===== src/rtl/tmds_pkg.sv =====
// Shared TMDS symbol tables (control tokens, guard bands, TERC4) and period type,
// used by the encoder here and by the HDMI receive decoder.
package tmds_pkg;

  typedef enum logic [1:0] {
    PERIOD_CONTROL,
    PERIOD_VIDEO,
    PERIOD_ISLAND,
    PERIOD_GUARD
  } period_e;

  localparam logic [9:0] CTRL_TOKEN_00 = 10'b1101010100;

  function automatic logic [9:0] ctrl_token(input logic [1:0] ctrl);
    case (ctrl)
      2'b00:   return CTRL_TOKEN_00;
      2'b01:   return 10'b0010101011;
      2'b10:   return 10'b0101010100;
      default: return 10'b1010101011;
    endcase
  endfunction

  // Video guard band: lanes 0 and 2 share one code, lane 1 uses its complement.
  function automatic logic [9:0] guard_band(input int channel);
    return (channel == 1) ? 10'b0100110011 : 10'b1011001100;
  endfunction

  function automatic logic [9:0] terc4(input logic [3:0] nibble);
    case (nibble)
      4'h0:    return 10'b1010011100;
      4'h1:    return 10'b1001100011;
      4'h2:    return 10'b1011100100;
      4'h3:    return 10'b1011100010;
      4'h4:    return 10'b0101110001;
      4'h5:    return 10'b0100011110;
      4'h6:    return 10'b0110001110;
      4'h7:    return 10'b0100111100;
      4'h8:    return 10'b1011001100;
      4'h9:    return 10'b0100111001;
      4'hA:    return 10'b0110011100;
      4'hB:    return 10'b1011000110;
      4'hC:    return 10'b1010001110;
      4'hD:    return 10'b1001110001;
      4'hE:    return 10'b0101100011;
      default: return 10'b1011000011;
    endcase
  endfunction

endpackage


===== src/rtl/tmds_qm.sv =====
// Transition-minimising first stage of TMDS: picks XOR/XNOR chaining from the
// byte's popcount and also reports the popcount of the resulting q_m[7:0].
module tmds_qm
  import tmds_pkg::*;
(
  input  logic [7:0] data,
  output logic [8:0] q_m,
  output logic [3:0] q_m_ones
);

  logic [3:0] data_ones;
  logic       use_xnor;

  always_comb begin
    data_ones = '0;
    for (int i = 0; i < 8; i++) data_ones = data_ones + {3'b000, data[i]};

    use_xnor = (data_ones > 4'd4) || ((data_ones == 4'd4) && !data[0]);

    q_m    = '0;
    q_m[0] = data[0];
    for (int i = 1; i < 8; i++)
      q_m[i] = use_xnor ? ~(q_m[i-1] ^ data[i]) : (q_m[i-1] ^ data[i]);
    q_m[8] = ~use_xnor;

    q_m_ones = '0;
    for (int i = 0; i < 8; i++) q_m_ones = q_m_ones + {3'b000, q_m[i]};
  end

endmodule


===== src/rtl/tmds_encoder.sv =====
// Two-stage DVI/HDMI TMDS lane encoder with running-disparity control.
// Define TMDS_TERC4_EN to add HDMI data-island (TERC4) and guard-band symbols.
module tmds_encoder
  import tmds_pkg::*;
#(
  parameter int CHANNEL = 0
) (
  input  logic       clk,
  input  logic       rst,
  input  logic       de,
  input  logic [7:0] data,
  input  logic [1:0] ctrl,
`ifdef TMDS_TERC4_EN
  input  logic       island,
  input  logic       guard,
  input  logic [3:0] aux,
`endif
  output logic [9:0] tmds
);

  if (CHANNEL < 0 || CHANNEL > 2) begin : g_bad_channel
    $error("tmds_encoder: CHANNEL must be 0, 1 or 2");
  end

  period_e          period_in, period_s1;
  logic [1:0]       ctrl_s1;
  logic [8:0]       qm_in, qm_s1;
  logic [3:0]       ones_in, ones_s1;
  logic signed [4:0] cnt, cnt_next, diff;
  logic [9:0]       tmds_next;
`ifdef TMDS_TERC4_EN
  logic [3:0]       aux_s1;
`endif

  tmds_qm u_qm (
    .data     (data),
    .q_m      (qm_in),
    .q_m_ones (ones_in)
  );

  always_comb begin
    period_in = de ? PERIOD_VIDEO : PERIOD_CONTROL;
`ifdef TMDS_TERC4_EN
    if (guard)       period_in = PERIOD_GUARD;
    else if (island) period_in = PERIOD_ISLAND;
`endif
  end

  always_ff @(posedge clk) begin
    if (rst) begin
      period_s1 <= PERIOD_CONTROL;
      ctrl_s1   <= '0;
      qm_s1     <= '0;
      ones_s1   <= '0;
`ifdef TMDS_TERC4_EN
      aux_s1    <= '0;
`endif
    end else begin
      period_s1 <= period_in;
      ctrl_s1   <= ctrl;
      qm_s1     <= qm_in;
      ones_s1   <= ones_in;
`ifdef TMDS_TERC4_EN
      aux_s1    <= aux;
`endif
    end
  end

  // diff = ones - zeros = 2*ones - 8, computed mod 32; the result always fits -8..+8.
  assign diff = $signed({ones_s1, 1'b0}) - 5'sd8;

  always_comb begin
    tmds_next = ctrl_token(ctrl_s1);
    cnt_next  = '0;
    case (period_s1)
      PERIOD_VIDEO: begin
        if (cnt == 0 || diff == 0) begin
          tmds_next = {~qm_s1[8], qm_s1[8], qm_s1[8] ? qm_s1[7:0] : ~qm_s1[7:0]};
          cnt_next  = cnt + (qm_s1[8] ? diff : -diff);
        end else if ((cnt > 0 && diff > 0) || (cnt < 0 && diff < 0)) begin
          tmds_next = {1'b1, qm_s1[8], ~qm_s1[7:0]};
          cnt_next  = cnt + (qm_s1[8] ? 5'sd2 : 5'sd0) - diff;
        end else begin
          tmds_next = {1'b0, qm_s1[8], qm_s1[7:0]};
          cnt_next  = cnt + diff - (qm_s1[8] ? 5'sd0 : 5'sd2);
        end
      end
`ifdef TMDS_TERC4_EN
      PERIOD_ISLAND: tmds_next = terc4(aux_s1);
      PERIOD_GUARD:  tmds_next = guard_band(CHANNEL);
`endif
      default: ;
    endcase
  end

  always_ff @(posedge clk) begin
    if (rst) begin
      tmds <= CTRL_TOKEN_00;
      cnt  <= '0;
    end else begin
      tmds <= tmds_next;
      cnt  <= cnt_next;
    end
  end

endmodule

===== config.mk =====
export PLATFORM = asap7
export DESIGN_NAME = tmds_encoder
export DESIGN_NICKNAME = d
export VERILOG_FILES = /design/src/rtl/tmds_pkg.sv /design/src/rtl/tmds_qm.sv /design/src/rtl/tmds_encoder.sv
export SDC_FILE = /design/constraint.sdc
export NUM_CORES = 1
export LEC_CHECK = 0
export BUFFER_PORTS_ARGS = -buffer_cell BUFx4_ASAP7_75t_R
export CORE_MARGIN = 1
export CORE_UTILIZATION = 40
export CORNER = BC
export CTS_CLUSTER_DIAMETER = 8
export CTS_CLUSTER_SIZE = 16
export DETAILED_ROUTE_END_ITERATION = 12
export GPL_TIMING_DRIVEN = 0
export PLACE_DENSITY = 0.59
export SYNTH_ARGS = -nofsm -noshare
export SYNTH_HDL_FRONTEND = slang
export SYNTH_SLANG_ARGS = --single-unit

===== constraint.sdc =====
# times in ps, capacitances in fF
create_clock -name clk -period 960 [get_ports clk]
set_clock_uncertainty 5 [all_clocks]
set_input_delay 144 -clock clk [delete_from_list [all_inputs] [get_ports clk]]
set_output_delay 144 -clock clk [all_outputs]
set_load 3 [all_outputs]

==> reports/results.ini, run 1 <==
[floorplan]
die_area_um2 = 122
core_um2 = 79.9
rows = 33
io_pins = 23
die-height_um = 11.0
initial_utilization = 0.408
chipWidth_um = 11.0

[detailed_routing]
drt_iter0_markers = 47
vias = 1879
wl_m3_um = 220
dr.pass1.iters = 3
m4_length_um = 25
viasPerCell = 5.51
wirelength_um = 443
wl_m2_um = 184
drc_errors = 0
ant_nets = 0
routedWlPerCell_um = 1.30

[placed_design]
portBuffers = 21
place_hpwl_um = 386
place_congestion = 0.524

[clock_network]
cts-root-buf = BUFx2
clk_latency_ps = 37
cts_tree = built
cts_buffers = 5
postCtsHoldBufs = 0
post_cts_resized = 0
cts_setup_buffers = 0
clk_pin_slew_ps = 20
clockBufferDepth = 2
cts.htree.levels = 2
clock_sinks = 30

[global_routing]
track_usage = 0.0481
gr-total-overflow = 0
grt_pass1_vias = 1869
grt_start_max_net_pins = 11
grt_pass1_wl_um = 774

[synthesis]
yosys-top-cells-area = DFFHQNx1, XNOR2x2, FAx1
netlist.area_leader.share = 0.268
yosysWarnings = 1
ys.flop_type = DFFHQNx1
ys_ff_latch = 30
yosysSeqAreaShare = 0.268
async_flop_share = 0
yosys.area.top_type = DFFHQNx1
synth.distinct_cells = 38
syn_avg_cell_area_um2 = 0.132
post-synth-top-count-cell = INVx1
syn-cell-area_um2 = 32.6
synthCells = 247
synth_common_cells = INVx1, DFFHQNx1, XNOR2x2
syn-num-nets = 271

[critical_path]
worstPathArrival_ps = 658
critPathKind = input port to register
cp_max_fo = 6
cp-start-kind = input port
cp_common_cell = FAx1
reg2reg_slack_ps = 676
slowest_delay_ps = 67
slowest_stage = FAx1
worst_ep_required_time_ps = 984
crit_chain = BUFx4 -> XNOR2x1 -> INVx4 -> FAx1 -> FAx1 -> MAJx2 -> OA22x2 -> OR2x2 -> NAND2x1 -> OA31x2 -> XNOR2x1 -> FAx1 -> FAx1 -> NAND2x1 -> OA31x2 -> AO21x1 -> AND3x2
crit_path_end_kind = register

[timing]
timing.hold.ws_ps = 39.9
finalSetupViolCount = 0
period_needed_ps = 634
worst_pin_slew_ps = 77.3
timing.fmax_ghz = 1.58
fin_tns_setup_ps = 0
slew_violations = 0
max_slew_margin = 0.758
period_share = 0.661
finalHoldViolations = 0
rsz0062_at_grt = no

[cells_and_area]
areaGrowthSynthToFinish_pct = 14.2
nets = 299
fin_util = 0.466
layout-drive-gt1-share = 0.476
diodes = 0

[pwr]
p_per_area_nw_per_um2 = 8120
ir_drop_mv = 1.47
p_leak_nw = 25.4

[flow_run]
cap_viol_max_count = 0

[status]
status = finished clean

[min_path]
worst_hold_path_type = register to register

==> report_power, final <==
group	total [mW]	internal [mW]	leakage, nW	switching [mW]
combinational	0.209	0.120	20.3	0.0886
clock	0.0260	0.0101	0.353	0.0160
sequential	0.0678	0.0606	4.69	0.00717
total	0.302	0.191	25.4	0.112
==> placed cells by master (no fill, tap or decap), types with 2 or more instances in the layout <==
master and instances:
AO31x2 2, OA211x2 6, AOI21x1 5, NAND2x1 14, MAJx2 3, OR3x1 3, AO21x1 10, BUFx4 21
AND3x2 2, OR2x2 11, XNOR2x1 2, OR4x1 2, OA31x2 3, INVx1 37, FAx1 11, OAI21x1 2
OR3x4 2, BUFx6f 2, AND2x2 18, OA33x2 2, XOR2x2 9, AO32x1 2, DFFHQNx1 30, XNOR2x2 27
NOR2x1 12, AND3x1 5, OA21x2 8, AO22x1 2, BUFx2 10
==> final cells by class <==
type / count / area (um^2)
fillers: 418 / 42.6
multi-input cells: 172 / 21.5
flip-flops and latches: 30 / 8.75
repair buffers: 21 / 2.14
well taps: 66 / 1.92
inverters: 38 / 1.71
plain buffers: 7 / 0.656
clock buffers: 6 / 0.481
clock inverters: 1 / 0.0729
==> path summary, 6_finish.rpt <==
path	from	cells after the start	endpoint
setup / recovery	data[1]	17	ones_s1[1]$_SDFF_PP0_
setup reg to reg	qm_s1[8]$_SDFF_PP0_	10	cnt[3]$_SDFF_PP0_
hold / removal	qm_s1[8]$_SDFF_PP0_	1	tmds[8]$_SDFF_PP1_
hold reg to reg	qm_s1[8]$_SDFF_PP0_	1	tmds[8]$_SDFF_PP1_
==> state kept, by name, indices dropped and copies added (netlist names) <==
| register | flops |
|---|---|
| cnt | 4 |
| qm_s1 | 9 |
| ones_s1 | 4 |
| period_s1 | 1 |
| ctrl_s1 | 2 |
| tmds | 10 |
==> critical path, delay by kind of cell <==
family	cells	cell delay, ps
fa+ha+maj	5	261
compound gates	4	97
simple gates	4	75
xor+xnor	2	45
buf+inv	2	31
==> stage by stage <==
stage	instances	area, um^2	power, mW	setup WS, ps
finish	341	37.2	0.302	326
global route	341	37.2	0.315	305
CTS	341	37.2	0.305	325
detailed placement	334	36.7	0.280	281
global placement	334	36.7	0.278	282
floorplan	247	32.6	0.263	324
==> per-layer routing <==
metal / GRT usage / vias to the layer above / part of all wire
M1: - / 823 / -
M4: 0.0131 / 11 / 0.056
M2: 0.103 / 994 / 0.42
M5: 0.0184 / 0 / 0.029
M3: 0.0988 / 51 / 0.50
M6: 0 / 0 / 0
M7: 0 / - / 0
==> cell families after synthesis <==
kind of cell / share of synthesized area
flip-flops: 0.268
AO/OA/AOI/OAI: 0.186
AND/OR/NAND/NOR: 0.204
buffers and inverters: 0.0725
XOR/XNOR: 0.188
adder cells (fa/ha/maj): 0.0809
Note: power is estimated with default switching activity, not from simulation.
==> run 2: changes to the inputs <==
- PLACE_DENSITY: 0.59 -> 0.61
- clock period: 960 -> 510 ps (I/O delays scaled with it)
==> run 2 against run 1 <==
Compared with the run above: global-route usage up 0.25 points; final cell count increased by 4.1%; worst setup slack lost 310 ps; combinational power rose by 95%; worst hold slack worse by 0.70 ps; first-iteration DRC count down 6.4%; core utilization rose by 2.0 points; count of clock-buffer cells in the layout grew 2; largest power group unchanged; highest routed layer unchanged.
==> reports/results.ini, run 2 (synthesis results as in run 1) <==
[timing]
max_slew_margin = 0.822  ; was 0.758
slew_violations = 0  ; unchanged
finalHoldViolations = 0  ; unchanged
period_share = 0.961
fin_tns_setup_ps = 0  ; unchanged
timing.fmax_ghz = 2.04
worst_pin_slew_ps = 57.0  ; was 77.3 ps
rsz0062_at_grt = no  ; unchanged
finalSetupViolCount = 0  ; unchanged
period_needed_ps = 490

[detailed_routing]
drc_errors = 0  ; unchanged
drt_iter0_markers = 44  ; was 47
routedWlPerCell_um = 1.29  ; was 1.30 um
vias = 1963  ; was 1879
viasPerCell = 5.53  ; was 5.51
wirelength_um = 459  ; was 443 um
dr.pass1.iters = 2  ; was 3
ant_nets = 0  ; unchanged

[min_path]
worst_hold_path_type = register to register  ; unchanged
hold-path-endpoint = tmds[8]$_SDFF_PP1_  ; unchanged
worstHoldStart = qm_s1[8]$_SDFF_PP0_  ; unchanged
whs_path_depth = 1  ; unchanged

[pwr]
p_per_area_nw_per_um2 = 15500  ; was 8120 nW/um^2
p_total_uw = 599  ; was 302 uW
combPwrFrac = 0.681  ; was 0.690
switching_share = 0.356  ; was 0.370
netSwitchingPower_uw = 214  ; was 112 uW
power.share.clock = 0.105  ; was 0.086
pwr-share-seq = 0.213  ; was 0.224
p_int_uw = 386  ; was 191 uW
p_leak_nw = 26.7  ; was 25.4 nW
ir_drop_mv = 2.67  ; was 1.47 mV

[floorplan]
io_pins = 23  ; unchanged
rows = 33  ; unchanged
die-height_um = 11.0  ; unchanged
chipWidth_um = 11.0  ; unchanged
die_area_um2 = 122  ; unchanged
initial_utilization = 0.408  ; unchanged
core_um2 = 79.9  ; unchanged

[global_routing]
grt_start_max_net_pins = 11  ; unchanged
grt_pass1_vias = 1856  ; was 1869
track_usage = 0.0506  ; was 0.0481
grt_pass1_wl_um = 805  ; was 774 um
gr-total-overflow = 0  ; unchanged

[cells_and_area]
reg_top3 = tmds: 10 flops, qm_s1: 9 flops  ; unchanged
fillers = 409  ; was 418
regMostFlops = tmds  ; unchanged
largest_reg_flops = 10  ; unchanged
diodes = 0  ; unchanged
mostFrequentLayoutCells = INVx1, DFFHQNx1, XNOR2x2, BUFx4, AND2x2  ; unchanged
layout_commonest_cell = INVx1  ; unchanged
areaGrowthSynthToFinish_pct = 19.0  ; was 14.2%
layout-drive-gt1-share = 0.505  ; was 0.476
nets = 312  ; was 299

[critical_path]
slowest_stage = FAx1  ; unchanged
cp_max_fo = 5  ; was 6
regToRegStartpoint = ones_s1[0]$_SDFF_PP0_  ; was qm_s1[8]$_SDFF_PP0_
crit_buf_inv = 2  ; unchanged
cp-start-kind = input port  ; unchanged
worstPathArrival_ps = 513  ; was 658 ps
cp_num_cells = 17  ; unchanged
slowest_delay_ps = 49  ; was 67 ps
critPathKind = input port to register  ; unchanged
r2r_cells = 11  ; was 10
worst_ep_required_time_ps = 533  ; was 984 ps
worstReg2RegEnd = cnt[4]$_SDFF_PP0_  ; was cnt[3]$_SDFF_PP0_
cp_top_family = adder cells  ; unchanged
cp_common_cell = FAx1  ; unchanged
reg2reg_slack_ps = 226  ; was 676 ps
crit_chain = BUFx4f -> XNOR2x1 -> INVx4 -> FAx1 -> FAx1 -> MAJx2 -> OA22x2 -> OR2x2 -> NAND2x2 -> OA31x2 -> XNOR2x1 -> FAx1 -> FAx1 -> NAND2x1 -> OA31x2 -> AO31x2 -> OA211x2  ; was BUFx4 -> XNOR2x1 -> INVx4 -> FAx1 -> FAx1 -> MAJx2 -> OA22x2 -> OR2x2 -> NAND2x1 -> OA31x2 -> XNOR2x1 -> FAx1 -> FAx1 -> NAND2x1 -> OA31x2 -> AO21x1 -> AND3x2
crit_path_end_kind = register  ; unchanged

[placed_design]
portBuffers = 21  ; unchanged
place_hpwl_um = 372  ; was 386 um
place_congestion = 0.541  ; was 0.524

[clock_network]
cts.htree.levels = 2  ; unchanged
cts_tree = built  ; unchanged
clk_latency_ps = 36  ; was 37 ps
clock_sinks = 30  ; unchanged
clockBufferDepth = 2  ; unchanged
clk_pin_slew_ps = 19  ; was 20 ps
cts-root-buf = BUFx2  ; unchanged
postCtsHoldBufs = 0  ; unchanged
cts_buffers = 5  ; unchanged

[status]
status = finished clean  ; unchanged

[flow_run]
cap_viol_max_count = 0  ; unchanged

run 2: layout make-up:
class	instances	area, um^2	area share
Buffer	7	0.773	0.0199
Clock buffer	8	0.787	0.0203
Inverter	38	1.71	0.0440
Multi-Input combinational cell	172	21.5	0.556
Sequential cell	30	8.75	0.226
Tap cell	66	1.92	0.0496
Timing Repair Buffer	34	3.30	0.0850
run 2: through the flow:
| step | area [um^2] | util | std cells | worst slack [ps] | hold slack [ps] |
|---|---|---|---|---|---|
| finish | 38.8 | 0.486 | 355 | 20.0 | 39.2 |
| CTS | 38.4 | 0.481 | 351 | 6.10 | 39.2 |
| global placement | 36.8 | 0.461 | 334 | -96.6 | 40.7 |
| floorplan | 32.7 | - | 247 | -53.5 | 37.1 |
| detailed placement | 36.8 | 0.461 | 334 | -98.3 | 40.3 |
| global route | 38.8 | 0.486 | 355 | 3.80 | 41.6 |
run 2: what timing repair did:
item                                    in CTS  in global routing
endpoints found under the setup margin       4                  3
pin swaps                                   11                  7
gates resized for setup                      2                  0
setup buffers                                9                  4
run 2: per-layer routing:
layer  wire length, um  vias up  global-route usage
M7                   0        -                   0
M6                   0        0                   0
M5                  14        0              0.0181
M4                  26       12              0.0174
M3                 233       57               0.101
M2                 186     1041               0.109
M1                   -      853                   -
run 2: power by group through the flow:
stage          combinational (mW)  clock (mW)  sequential (mW)
5_1_grt                     0.426      0.0675            0.129
6_report                    0.408      0.0631            0.128
3_5_place_dp                0.394           0            0.132
2_1_floorplan               0.365           0            0.130
3_3_place_gp                0.392           0            0.131
4_1_cts                     0.406      0.0644            0.128
run 2: worst max path at each step:
stage / startpoint / to / slack, ps
2_1_floorplan: data[0] / ones_s1[2]$_SDFF_PP0_ / -53
3_3_place_gp: data[1] / ones_s1[2]$_SDFF_PP0_ / -97
3_5_place_dp: data[1] / ones_s1[2]$_SDFF_PP0_ / -98
4_1_cts: data[1] / ones_s1[2]$_SDFF_PP0_ / 6
5_1_grt: data[0] / ones_s1[2]$_SDFF_PP0_ / 4
6_report: data[1] / ones_s1[2]$_SDFF_PP0_ / 20
==> run 3: changes to the inputs <==
- CTS_BUF_LIST: unset -> BUFx2_ASAP7_75t_R
==> run 3 against run 2 <==
Compared with the run above: sequential share of layout area rose by 0.14 points; first-iteration DRC count fell by 4.5%; highest routed layer unchanged; flip-flop and latch count unchanged; combinational power about the same; wire length unchanged.
==> reports/results.ini, run 3 (synthesis results as in run 1) <==
[status]
status = finished clean  ; unchanged

[global_routing]
track_usage = 0.0505  ; was 0.0506
grt_start_max_net_pins = 11  ; unchanged
gr-total-overflow = 0  ; unchanged
grt_pass1_vias = 1869  ; was 1856
grt_pass1_wl_um = 806  ; was 805 um

[floorplan]
chipWidth_um = 11.0  ; unchanged
io_pins = 23  ; unchanged
die_area_um2 = 122  ; unchanged
core_um2 = 79.9  ; unchanged
rows = 33  ; unchanged
die-height_um = 11.0  ; unchanged
initial_utilization = 0.408  ; unchanged

[pwr]
p_total_uw = 583  ; was 599 uW
p_leak_nw = 26.5  ; was 26.7 nW
p_per_area_nw_per_um2 = 15100  ; was 15500 nW/um^2
ir_drop_mv = 2.65  ; was 2.67 mV

[clock_network]
postCtsHoldBufs = 0  ; unchanged
cts_buffers = 5  ; unchanged
clk_latency_ps = 36  ; about the same
cts_tree = built  ; unchanged
clockBufferDepth = 2  ; unchanged
cts-root-buf = BUFx2  ; unchanged
cts.htree.levels = 2  ; unchanged
clk_pin_slew_ps = 20  ; was 19 ps
clock_sinks = 30  ; unchanged

[flow_run]
cap_viol_max_count = 0  ; unchanged

[critical_path]
crit_buf_inv = 2  ; unchanged
slowest_delay_ps = 49  ; about the same
worst_ep_required_time_ps = 533  ; about the same
slowest_stage = FAx1  ; unchanged
critPathKind = input port to register  ; unchanged
crit_path_end_kind = register  ; unchanged
r2r_cells = 11  ; unchanged
crit_chain = BUFx4f -> XNOR2x1 -> INVx4 -> FAx1 -> FAx1 -> MAJx2 -> OA22x2 -> OR2x2 -> NAND2x2 -> OA31x2 -> XNOR2x1 -> FAx1 -> FAx1 -> NAND2x1 -> OA31x2 -> AO31x2 -> OA211x2  ; unchanged
cp_num_cells = 17  ; unchanged
cp_common_cell = FAx1  ; unchanged
cp_top_family = adder cells  ; unchanged
worstPathArrival_ps = 513  ; about the same
cp-start-kind = input port  ; unchanged
cp_max_fo = 5  ; unchanged

[cells_and_area]
regMostFlops = tmds  ; unchanged
largest_reg_flops = 10  ; unchanged
areaGrowthSynthToFinish_pct = 18.2  ; was 19.0%
layout_commonest_cell = INVx1  ; unchanged
multi_input_area_um2 = 21.5  ; unchanged
reg_top3 = tmds: 10 flops, qm_s1: 9 flops  ; unchanged
mostFrequentLayoutCells = INVx1, DFFHQNx1, XNOR2x2, BUFx4, AND2x2  ; unchanged
fin_area_um2 = 38.5  ; was 38.8 um^2
fillers = 411  ; was 409
nets = 312  ; unchanged
fin_util = 0.483  ; was 0.486
layout-drive-gt1-share = 0.505  ; unchanged
diodes = 0  ; unchanged
layout.area.seq_um2 = 8.75  ; unchanged
instances_no_fill = 355  ; unchanged

[timing]
slew_violations = 0  ; unchanged
worst_pin_slew_ps = 57.0  ; about the same
period_needed_ps = 490  ; about the same
max_slew_margin = 0.822  ; about the same
period_share = 0.961  ; about the same
finalHoldViolations = 0  ; unchanged
rsz0062_at_grt = no  ; unchanged
setup_ws_ps = 19.6  ; was 20.0 ps
timing.hold.ws_ps = 39.1  ; was 39.2 ps
fin_tns_setup_ps = 0  ; unchanged
timing.fmax_ghz = 2.04  ; about the same
finalSetupViolCount = 0  ; unchanged

[detailed_routing]
routedWlPerCell_um = 1.29  ; unchanged
viasPerCell = 5.53  ; about the same
wirelength_um = 459  ; unchanged
vias = 1962  ; was 1963
drt_iter0_markers = 42  ; was 44
dr.pass1.iters = 2  ; unchanged
drc_errors = 0  ; unchanged
ant_nets = 0  ; unchanged

[placed_design]
portBuffers = 21  ; unchanged
dpl_cell_area_um2 = 36.8  ; unchanged
dp_slack_ps = -98.3  ; unchanged
placed_cells = 334  ; unchanged
place_congestion = 0.541  ; unchanged
place_hpwl_um = 372  ; unchanged

[min_path]
worst_hold_path_type = register to register  ; unchanged
whs_path_depth = 1  ; unchanged

[run 3: power by group]
group | total, mW | internal [mW] | leakage [nW] | switching [mW]
clock | 0.0466 | 0.0169 | 0.326 | 0.0297
sequential | 0.128 | 0.114 | 4.69 | 0.0137
combinational | 0.408 | 0.238 | 21.5 | 0.170
total | 0.583 | 0.369 | 26.5 | 0.214
[run 3: final timing paths]
kind / start / endpoint / slack (ps)
worst max register to register: ones_s1[0]$_SDFF_PP0_ / cnt[4]$_SDFF_PP0_ / 226
worst min-delay path: qm_s1[8]$_SDFF_PP0_ / tmds[8]$_SDFF_PP1_ / 39
worst max-delay path: data[1] / ones_s1[2]$_SDFF_PP0_ / 20
worst min register to register: qm_s1[8]$_SDFF_PP0_ / tmds[8]$_SDFF_PP1_ / 39
[run 3: timing repair]
action | CTS | global route
setup buffers | 9 | 4
cloned | 0 | 0
gates resized for setup | 2 | 0
pin swaps | 11 | 7
setup endpoints to repair | 4 | 3
[run 3: routing by layer]
| layer | up-vias | global-route usage | wire [um] |
|---|---|---|---|
| M2 | 1038 | 0.109 | 185 |
| M4 | 12 | 0.0135 | 24 |
| M5 | 0 | 0.0212 | 15 |
| M6 | 0 | 0 | 0 |
| M7 | - | 0 | 0 |
| M1 | 853 | - | - |
| M3 | 59 | 0.102 | 234 |
[run 3: cell type report]
class / instances / share of cell area
Buffer: 7 / 0.0200
Clock buffer: 6 / 0.0113
Clock inverter: 2 / 0.00303
Inverter: 38 / 0.0443
Multi-Input combinational cell: 172 / 0.559
Sequential cell: 30 / 0.227
Tap cell: 66 / 0.0499
Timing Repair Buffer: 34 / 0.0855
